--- src/rtl/activation_pkg.sv ---
// Shared types and constants for the activation arbiter slice.
//   act_arb_state_t : transaction FSM states (IDLE -> LOOKUP -> RESP -> IDLE)
//   ACT_DATA_W      : operand/result width of the shared function_lookup
package activation_pkg;

    localparam int unsigned ACT_DATA_W = 16;

    typedef enum logic [1:0] {
        IDLE   = 2'd0,
        LOOKUP = 2'd1,
        RESP   = 2'd2
    } act_arb_state_t;

endpackage

--- src/rtl/rr_arbiter.sv ---
// Combinational round-robin selector.
//   req          : per-requester request bits
//   last_grant   : index granted most recently; search starts one above it
//   grant_onehot : one-hot winner (all zero when no request)
//   grant_idx    : winner index (0 when no request)
module rr_arbiter #(
    parameter  int unsigned N_REQ = 4,
    localparam int unsigned ID_W  = $clog2(N_REQ)
) (
    input  logic [N_REQ-1:0] req,
    input  logic [ID_W-1:0]  last_grant,
    output logic [N_REQ-1:0] grant_onehot,
    output logic [ID_W-1:0]  grant_idx
);

    logic            found;
    logic [ID_W-1:0] cand;

    // Walk last_grant+1, last_grant+2, ... with wrap; first hit wins.
    always_comb begin
        grant_onehot = '0;
        grant_idx    = '0;
        found        = 1'b0;
        cand         = '0;
        for (int unsigned k = 1; k <= N_REQ; k++) begin
            cand = ID_W'((32'(last_grant) + k) % N_REQ);
            if (!found && req[cand]) begin
                found     = 1'b1;
                grant_idx = cand;
            end
        end
        grant_onehot[grant_idx] = found;
    end

endmodule

--- src/rtl/activation_arbiter.sv ---
// Shares one function_lookup between N_REQ requesters, one transaction at a time.
//   clk, rst            : clock, synchronous active-high reset
//   req_valid/req_x     : per-requester operand handshake (req_x packed, lane i at [i*DATA_W +: DATA_W])
//   req_ready           : one-hot accept strobe, combinational in the accept cycle
//   lut_x/lut_x_valid   : operand held to function_lookup for LUT_LATENCY+1 cycles
//   lut_y               : function_lookup result
//   rsp_valid/rsp_id/rsp_y/rsp_ready : tagged response channel with backpressure
module activation_arbiter
    import activation_pkg::*;
#(
    parameter  int unsigned N_REQ       = 4,
    parameter  int unsigned DATA_W      = ACT_DATA_W,
    parameter  int unsigned LUT_LATENCY = 1,
    localparam int unsigned ID_W        = $clog2(N_REQ)
) (
    input  logic                     clk,
    input  logic                     rst,
    input  logic [N_REQ-1:0]         req_valid,
    input  logic [N_REQ*DATA_W-1:0]  req_x,
    output logic [N_REQ-1:0]         req_ready,
    output logic signed [DATA_W-1:0] lut_x,
    output logic                     lut_x_valid,
    input  logic signed [DATA_W-1:0] lut_y,
    output logic                     rsp_valid,
    output logic [ID_W-1:0]          rsp_id,
    output logic signed [DATA_W-1:0] rsp_y,
    input  logic                     rsp_ready
);

    localparam int unsigned CNT_W = (LUT_LATENCY > 0) ? $clog2(LUT_LATENCY + 1) : 1;

    act_arb_state_t            state, state_nxt;
    logic [N_REQ-1:0]          grant_onehot;
    logic [ID_W-1:0]           grant_idx;
    logic [ID_W-1:0]           last_grant;
    logic [ID_W-1:0]           id_reg;
    logic [CNT_W-1:0]          cnt;
    logic signed [DATA_W-1:0]  x_reg;
    logic signed [DATA_W-1:0]  y_reg;
    logic [DATA_W-1:0]         x_sel;
    logic                      accept;
    logic                      lookup_done;

    rr_arbiter #(.N_REQ(N_REQ)) u_rr (
        .req          (req_valid),
        .last_grant   (last_grant),
        .grant_onehot (grant_onehot),
        .grant_idx    (grant_idx)
    );

    assign x_sel       = req_x[32'(grant_idx) * DATA_W +: DATA_W];
    assign lookup_done = (state == LOOKUP) && (cnt == '0);

    // State register.
    always_ff @(posedge clk) begin
        if (rst) state <= IDLE;
        else     state <= state_nxt;
    end

    // Next state and accept strobe; no accept while rst so a request is never consumed by a reset cycle.
    always_comb begin
        state_nxt = state;
        req_ready = '0;
        accept    = 1'b0;
        unique case (state)
            IDLE: begin
                if (|req_valid && !rst) begin
                    req_ready = grant_onehot;
                    accept    = 1'b1;
                    state_nxt = LOOKUP;
                end
            end
            LOOKUP: begin
                if (cnt == '0) state_nxt = RESP;
            end
            RESP: begin
                if (rsp_ready) state_nxt = IDLE;
            end
            default: state_nxt = IDLE;
        endcase
    end

    // Operand/result/id capture and ROM latency countdown.
    always_ff @(posedge clk) begin
        if (rst) begin
            x_reg      <= '0;
            y_reg      <= '0;
            id_reg     <= '0;
            cnt        <= '0;
            last_grant <= ID_W'(N_REQ - 1);
        end else begin
            if (accept) begin
                x_reg      <= $signed(x_sel);
                id_reg     <= grant_idx;
                last_grant <= grant_idx;
                cnt        <= CNT_W'(LUT_LATENCY);
            end else if (state == LOOKUP && cnt != '0) begin
                cnt <= cnt - CNT_W'(1);
            end
            if (lookup_done) y_reg <= lut_y;
        end
    end

    // x_reg stays on lut_x through the whole lookup so x and the ROM word agree.
    assign lut_x       = x_reg;
    assign lut_x_valid = (state == LOOKUP);
    assign rsp_valid   = (state == RESP);
    assign rsp_id      = id_reg;
    assign rsp_y       = y_reg;

endmodule
--- config.mk ---
export PLATFORM = asap7
export DESIGN_NAME = activation_arbiter
export DESIGN_NICKNAME = d
export VERILOG_FILES = /design/src/rtl/activation_pkg.sv /design/src/rtl/rr_arbiter.sv /design/src/rtl/activation_arbiter.sv
export SDC_FILE = /design/constraint.sdc
export NUM_CORES = 1
export LEC_CHECK = 0
export BUFFER_PORTS_ARGS = -buffer_cell BUFx3_ASAP7_75t_R
export CORE_MARGIN = 1
export CORE_UTILIZATION = 50
export CORNER = BC
export DETAILED_ROUTE_END_ITERATION = 8
export PLACE_DENSITY = 0.79
export SLEW_MARGIN = 40
export SYNTH_ARGS = -nofsm -noshare
export SYNTH_HDL_FRONTEND = slang
export SYNTH_SLANG_ARGS = --single-unit
--- constraint.sdc ---
# times in ps, capacitances in fF
create_clock -name clk -period 286 [get_ports clk]
set_input_delay 71.5 -clock clk [delete_from_list [all_inputs] [get_ports clk]]
set_output_delay 71.5 -clock clk [all_outputs]
set_load 1 [all_outputs]
==> key figures, run 1 <==
Synthesis
  • Synth area leader: DFFHQNx1
  • Sequential area share after synthesis: 0.3043
  • YS warnings: 1
  • Mean post-synth cell area: ~0.12 um^2
  • Mapped Cells: 309
  • Yosys cell types: 23
  • FF+latch count, synth: 39
  • Synthesized area: about 37 um^2
  • Syn_nets: ~400
  • Share of the synthesized area in the top cell type: 0.3043
  • Synth top area cells: DFFHQNx1 30%, OA211x2 15%, AND2x2 8.9%

Final layout
  • Post-route insts no fill: ~490
  • Commonest non-fill, non-tap cell in the layout: BUFx3
  • Layout area overhead: 34.76%
  • Multi-input gate area: between 20 and 25 um^2
  • Fin util: 0.7008
  • Ant diodes: 0
  • Commonest cells after routing, fill and taps aside: 140 x BUFx3, 49 x OA211x2, 43 x INVx1, 39 x DFFHQNx1, 38 x AND2x2
  • Layout cell share with drive strength beyond 1: 0.6372
  • Nets@finish: 516
  • Fill cells: approximately 420
  • Register area: approximately 11 um^2

Die
  • Row cnt: 31
  • Core area: 71.86 um^2
  • Initial Utilization: 0.5200
  • Die width: approximately 11 um
  • Top Ports: ~130
  • Die Area: roughly 110 um^2
  • Die Y: 10.65 um

GRT
  • Vias in the first global route: ~3,400
  • Global-route wire length before repair: 1490 um
  • Largest net degree at the start of global routing: 29
  • GRT Total Usage: 0.1017
  • Total grt overflow: 0

Critical path
  • Worst path most repeated cell: BUFx3
  • Slowest stage delay, CP: roughly 32 ps
  • CP Capture Type: primary output
  • Crit Path Class: primary input to primary output
  • Startpoint Class: primary input
  • Worst path slowest cell: OR4x1
  • Top Family by Delay on Critical Path: simple AND/OR/NAND/NOR gates
  • Setup crit start: req_valid[1]
  • Worst Path Arrival: 200 ps
  • CP bufs+invs: 3
  • Req. time, crit path: between 200 and 250 ps
  • Critical-path cell list: BUFx3 > OR4x1 > AND3x2 > INVx1 > AOI21x1 > AND2x2 > BUFx3
  • Largest fanout on the critical path: 7
  • Reg2Reg Launch Point: last_grant[0]

Min path
  • Min-delay src: rst
  • Hold crit path type: primary input to flop

Power
  • Power per Cell Area: approximately 20,000 nW/um^2
  • Leak Pwr: ~0.033 uW
  • Max IR drop VDD: approximately 4.8 mV

Routing
  • Iteration-0 DRC Markers: 109
  • Wire length on M4: 113 um
  • Vias after detailed routing: 3,407
  • M3 WL: 434 um
  • Routed Antenna Nets: 0
  • WL M2: ~320 um
  • First-pass DRT Iterations: 4
  • DR DRC count: 0
  • Drt wl/cell: 1.931 um
  • Vias/cell: ~6.9
  • Final WL: about 950 um

Clock tree
  • Post-CTS resize count: 0
  • Hold_buf cts: 0
  • Post-CTS setup buffers: 0
  • CTS tree: done
  • Latest clock arrival within the worst-skew pair: approximately 39 ps
  • TritonCTS Buffers: 5
  • Root buf cell: BUFx2
  • Clock-pin slew on the worst setup and hold paths: 27 ps
  • Clk sinks: 39
  • Clock Tree Buf Depth: 2
  • H-tree Lvls: 2

STA
  • Unrepaired setup endpoints after global routing: no
  • Fin. Hold Viols: 0
  • Slew HR: 0.7323
  • Worst slew pin tran: 85.66 ps
  • Minimum clock period: around 270 ps
  • Tcrit/Tclk final: 0.9481
  • Max-slew violations: 0
  • Final setup vio count: 0
  • Setup TNS: 0 ps
  • Max Clock Skew: ~3.6 ps
  • Fmax: roughly 3700 MHz

Placed design
  • Detailed Place HPWL: slightly below 800 um
  • Placed cells: between 400 and 500
  • IO Port Bufs: between 100 and 150
  • Routability cong.: 0.5456

Run
  • Max_cap viols: 0

Status
  • Outcome: finished clean
[logic make-up (layout without fill, tap and decap cells)]
| group | Yosys count | after routing | synth area share |
|---|---|---|---|
| buffers and inverters | 71 | 192 | 0.1104 |
| AND/OR/NAND/NOR | 54 | 54 | 0.1276 |
| flip-flops | 39 | 39 | 0.3043 |
| AO/OA/AOI/OAI | 145 | 145 | 0.4577 |
[final timing paths]
kind | endpoint | slack (ps) | depth (start not counted)
worst max-delay path | req_ready[1] | 15 | 7
worst min-delay path | state[1] | 38 | 2
worst max register to register | lut_x[12] | 85 | 5
worst min register to register | lut_x[7] | 49 | 2
[power by group]
part,total [uW],internal [uW],switching [uW]
clock,157,86.8,69.8
sequential,321,301,20.3
combinational,530,299,231
[sequential cells by signal (all words and copies together) (netlist names)]
register / flops
last_grant: 2
rsp_id: 2
lut_x: 16
state: 2
rsp_y: 16
cnt: 1
[metal layers]
metal,vias up,share of wire,GRT usage
M5,0,0.084,0.05401
M6,0,0,0
M1,1382,-,-
M7,-,0,0
M3,228,0.46,0.1991
M2,1721,0.34,0.2067
M4,76,0.12,0.03859
[synth_stat cells]
cell type	instances
OA211x2	49
INVx1	43
DFFHQNx1	39
AND2x2	38
AO21x1	37
BUFx2	24
OA21x2	19
AO221x1	16
AO222x2	16
NOR2x1	5
AOI21x1	4
OR3x1	4
AND3x1	2
AND3x2	2
AOI211x1	2
BUFx6f	2
AOI22x1	1
BUFx3	1
BUFx4f	1
NAND2x1	1
OAI21x1	1
OR2x2	1
OR4x1	1
[through the flow]
stage	power, uW	setup slack [ps]	hold WS, ps	instance area [um^2]
4_1_cts	1009	14.78	36.94	50.36
2_1_floorplan	711.5	3.472	47.67	37.37
6_report	1007	14.84	37.91	50.36
3_3_place_gp	855.8	17.49	48.16	49.32
3_5_place_dp	859.3	15.71	48.51	49.32
5_1_grt	1038	8.673	36.47	50.36
[area by class of cell]
class	count	area share
flip-flops and latches	39	0.2258
repair buffers	141	0.2461
well taps	62	0.03590
inverters	43	0.03735
clock buffers	8	0.02056
multi-input cells	199	0.4343
No activity file was read; power rests on OpenSTA's default activity.
==> run 2, diff against run 1 <==
Settings changed: RECOVER_POWER set to 25.
==> key figures, run 2 (synthesis gave the netlist of run 1 again) <==
Status
  • Outcome: finished clean

Clock tree
  • TritonCTS Buffers: 5
  • Clk sinks: 39
  • Post-CTS setup buffers: 0
  • CTS tree: done
  • Clock-pin slew on the worst setup and hold paths: 28 ps
  • Clock Tree Buf Depth: 2
  • H-tree Lvls: 2
  • Post-CTS resize count: 0
  • Root buf cell: BUFx2
  • Latest clock arrival within the worst-skew pair: 39 ps
  • Hold_buf cts: 0

GRT
  • Vias in the first global route: 3,398
  • Global-route wire length before repair: about 1500 um
  • Largest net degree at the start of global routing: 29
  • Total grt overflow: 0
  • GRT Total Usage: 0.1017

Die
  • Initial Utilization: 0.5200
  • Top Ports: roughly 130
  • Die Area: between 100 and 150 um^2
  • Core area: just over 70 um^2
  • Row cnt: 31
  • Die width: around 11 um
  • Die Y: approximately 11 um

Critical path
  • CP Capture Type: primary output
  • Req. time, crit path: between 200 and 250 ps
  • R2R depth: 5
  • R2r setup slk: around 86 ps
  • Largest fanout on the critical path: 7
  • Worst Path Arrival: slightly above 200 ps
  • Setup crit start: req_valid[1]
  • Reg2reg end: lut_x[11]
  • Crit Path Class: primary input to primary output
  • Reg2Reg Launch Point: last_grant[0]
  • Startpoint Class: primary input

STA
  • Final setup vio count: 0
  • Fmax: between 3000 and 4000 MHz
  • Max-slew violations: 0
  • Fin. Hold Viols: 0
  • Tcrit/Tclk final: 0.9604
  • Min Hold Slack: around 38 ps
  • Worst slew pin tran: just under 90 ps
  • Setup TNS: 0 ps
  • Unrepaired setup endpoints after global routing: no
  • Minimum clock period: 274.7 ps
  • Slew HR: 0.7299
  • Max Clock Skew: 3.822 ps

Final layout
  • Commonest cells after routing, fill and taps aside: 123 x BUFx3, 49 x OA211x2, 43 x INVx1, 39 x DFFHQNx1, 38 x AND2x2
  • Layout cell share with drive strength beyond 1: 0.6372
  • Nets@finish: about 520
  • Ant diodes: 0
  • Post-route insts no fill: around 490
  • Layout area overhead: 34.10%
  • Commonest non-fill, non-tap cell in the layout: BUFx3
  • Fill cells: between 400 and 500

Power
  • Leak Pwr: 0.03274 uW
  • Flop pwr share: 0.321
  • Max IR drop VDD: around 4.7 mV
  • Power per Cell Area: around 20,000 nW/um^2
  • Logic pwr share: 0.522
  • Net Sw Power: 320.9 uW
  • Power Internal: roughly 680 uW
  • Switching share of total power: 0.3212
  • Clk pwr share: 0.157

Min path
  • WHS Path Cells: 2
  • Min-delay src: rst
  • Hold crit path type: primary input to flop
  • Worst min-delay path endpoint: state[1]

Routing
  • Vias/cell: between 6 and 7
  • Final WL: between 900 and 1000 um
  • Vias after detailed routing: about 3,400
  • Routed Antenna Nets: 0
  • Iteration-0 DRC Markers: 112
  • DR DRC count: 0
  • First-pass DRT Iterations: 4
  • Drt wl/cell: 1.937 um

Run
  • Max_cap viols: 0

Placed design
  • Routability cong.: about 0.55
  • Detailed Place HPWL: 775.1 um
  • IO Port Bufs: 126
  • Placed cells: just under 500
run 2: final cells by class:
type | count | area, um^2 | area share
sequential | 39 | 11.37 | 0.2269
inverter | 43 | 1.881 | 0.03753
timing repair buffer | 141 | 12.15 | 0.2424
multi-input combinational | 199 | 21.87 | 0.4364
tap | 62 | 1.808 | 0.03608
clock buffer | 8 | 1.035 | 0.02066
run 2: worst max-delay path by stage:
stage,depth (start not counted),endpoint
after floorplan,7,req_ready[0]
after global placement,7,req_ready[1]
after detailed placement,7,req_ready[1]
after CTS,6,req_ready[0]
after global routing,7,req_ready[1]
final,7,req_ready[1]
run 2: critical path: stages:
cell	delay [ps]
BUFx2	18
OR4x1	33
AND3x2	18
INVx1	12
AOI21x1	17
AND2x2	20
BUFx3	12
run 2: layer usage:
metal	share of wire	routed length, um	global-route usage
M2	0.34	320	0.2067
M3	0.46	435	0.1991
M4	0.12	116	0.03859
M5	0.085	81	0.05401
M6	0	0	0
M7	0	0	0
run 2: power by group through the flow:
stage / sequential, uW / clock [uW] / combinational [uW]
6_report: 321 / 157 / 521
5_1_grt: 323 / 162 / 543
4_1_cts: 321 / 157 / 531
3_5_place_dp: 330 / 0 / 530
3_3_place_gp: 329 / 0 / 526
2_1_floorplan: 326 / 0 / 386
run 2: metrics by stage:
step | cell area (um^2) | utilization | setup slack [ps] | power [uW]
2_1_floorplan | 37.37 | - | 3.472 | 711.5
3_3_place_gp | 49.32 | 0.6863 | 17.49 | 855.8
3_5_place_dp | 49.32 | 0.6863 | 15.71 | 859.3
4_1_cts | 50.36 | 0.7008 | 14.78 | 1009
5_1_grt | 50.11 | 0.6973 | 6.818 | 1029
6_report | 50.11 | 0.6973 | 11.34 | 998.9
==> run 3, diff against run 2 <==
Settings changed: CORE_ASPECT_RATIO set to 0.75, CORE_MARGIN 1 to 1.2, GPL_TIMING_DRIVEN set to 1.
==> key figures, run 3 (synthesis gave the netlist of run 1 again) <==
Status
  • Outcome: finished clean

Clock tree
  • Clock Tree Buf Depth: 2
  • Clock-pin slew on the worst setup and hold paths: 29 ps
  • Clk sinks: 39
  • CTS tree: done
  • Root buf cell: BUFx2
  • H-tree Lvls: 2
  • Post-CTS resize count: 0
  • Hold_buf cts: 0
  • TritonCTS Buffers: 5
  • Latest clock arrival within the worst-skew pair: approximately 40 ps
  • Post-CTS setup buffers: 0

Critical path
  • CP bufs+invs: 3
  • Reg2Reg Launch Point: last_grant[1]
  • CP Capture Type: primary output
  • Req. time, crit path: roughly 210 ps
  • Worst path most repeated cell: BUFx3
  • Startpoint Class: primary input
  • Slowest stage delay, CP: ~32 ps
  • Top Family by Delay on Critical Path: simple AND/OR/NAND/NOR gates
  • Worst path slowest cell: OR4x1
  • R2R depth: 6
  • R2r setup slk: ~72 ps
  • Crit Path Class: primary input to primary output
  • Critical-path cell list: BUFx3 > OR4x1 > AND3x2 > INVx1 > AOI21x1 > AND2x2 > BUFx3
  • Reg2reg end: lut_x[12]
  • Setup crit start: req_valid[1]
  • Worst Path Arrival: approximately 200 ps
  • Largest fanout on the critical path: 7

Power
  • Leak Pwr: between 0.03 and 0.04 uW
  • Net Sw Power: ~330 uW
  • Switching share of total power: 0.3225
  • Clk pwr share: 0.170
  • Power per Cell Area: approximately 20,000 nW/um^2
  • Power Internal: 685.4 uW
  • Flop pwr share: 0.321
  • Logic pwr share: 0.510
  • Max IR drop VDD: 6.710 mV

STA
  • Slew HR: 0.7110
  • Fmax: 3723 MHz
  • Setup TNS: 0 ps
  • Unrepaired setup endpoints after global routing: no
  • Fin. Hold Viols: 0
  • Max Clock Skew: about 4.2 ps
  • Setup WS post-layout: about 17 ps
  • Minimum clock period: ~270 ps
  • Tcrit/Tclk final: 0.9393
  • Worst slew pin tran: between 90 and 100 ps
  • Final setup vio count: 0
  • Max-slew violations: 0

Routing
  • Final WL: just over 1000 um
  • Vias after detailed routing: about 3,500
  • Iteration-0 DRC Markers: 125
  • Drt wl/cell: 2.130 um
  • Wire length on M4: 120 um
  • WL M2: ~400 um
  • Routed Antenna Nets: 0
  • M3 WL: 419 um
  • Vias/cell: around 7.3
  • First-pass DRT Iterations: 4
  • DR DRC count: 0

Final layout
  • Commonest cells after routing, fill and taps aside: 125 x BUFx3, 49 x OA211x2, 43 x INVx1, 38 x AND2x2, 38 x DFFHQNx1
  • Commonest non-fill, non-tap cell in the layout: BUFx3
  • Nets@finish: approximately 520
  • Layout cell share with drive strength beyond 1: 0.6387
  • Ant diodes: 0
  • Layout area overhead: 33.40%

Die
  • Die Area: 122.4 um^2
  • Initial Utilization: 0.5159
  • Die width: 12.38 um
  • Top Ports: 127
  • Row cnt: 27
  • Core area: ~72 um^2
  • Die Y: just under 10 um

Placed design
  • Detailed Place HPWL: 816.7 um
  • IO Port Bufs: 126
  • Pre-CTS setup slack: between 15 and 20 ps
  • Routability cong.: 0.5903

GRT
  • Total grt overflow: 0
  • Vias in the first global route: roughly 3,200
  • Largest net degree at the start of global routing: 33
  • GRT Total Usage: 0.09990
  • Global-route wire length before repair: between 1500 and 2000 um

Min path
  • Worst min-delay path endpoint: state[1]
  • Hold crit path type: primary input to flop
  • WHS Path Cells: 2
  • Min-delay src: rst

Run
  • Max_cap viols: 0
-- run 3: area by class of cell --
type / instances / area (um^2)
Multi-Input combinational cell: 199 / 21.87
Sequential cell: 39 / 11.39
Fill cell: 437 / 22.58
Inverter: 43 / 1.881
Clock buffer: 8 / 1.108
Timing Repair Buffer: 140 / 12.03
Tap cell: 54 / 1.575
-- run 3: worst max path at each step --
stage | endpoint | depth (start not counted)
6_report | req_ready[1] | 7
5_1_grt | req_ready[3] | 5
4_1_cts | req_ready[3] | 5
3_5_place_dp | req_ready[1] | 7
3_3_place_gp | req_ready[1] | 7
2_1_floorplan | req_ready[0] | 7
-- run 3: metrics by stage --
| stage | area [um^2] | total power [uW] | hold WS [ps] | utilization | instances |
|---|---|---|---|---|---|
| 3_3_place_gp | 48.95 | 850.7 | 47.07 | 0.6757 | 475 |
| 5_1_grt | 49.85 | 1043 | 35.14 | 0.6882 | 483 |
| 4_1_cts | 50.05 | 1020 | 36.18 | 0.6910 | 483 |
| 2_1_floorplan | 37.37 | 711.5 | 47.67 | - | 309 |
| 3_5_place_dp | 48.95 | 855.7 | 47.54 | 0.6757 | 475 |
| 6_report | 49.85 | 1012 | 36.48 | 0.6882 | 483 |
-- run 3: worst register-to-register path, stage delays in order (launching register included) --
cell and delay (ps):
DFFHQNx2 65, INVx1 21, AOI211x1 16, BUFx3 35, OA211x2 39, OA21x2 18
AO221x1 22
-- run 3: power groups by stage --
stage / logic, uW / clock network, uW / registers, uW
finish: 515 / 172 / 325
global route: 538 / 178 / 328
CTS: 524 / 172 / 324
detailed placement: 523 / 0 / 333
global placement: 518 / 0 / 333
floorplan: 386 / 0 / 326
-- run 3: layer usage --
layer | global-route usage | up-vias | share of wire
M1 | - | 1380 | -
M3 | 0.1690 | 288 | 0.41
M2 | 0.2440 | 1785 | 0.40
M7 | 0 | - | 0
M5 | 0.04486 | 0 | 0.080
M6 | 0 | 0 | 0
M4 | 0.03379 | 84 | 0.12
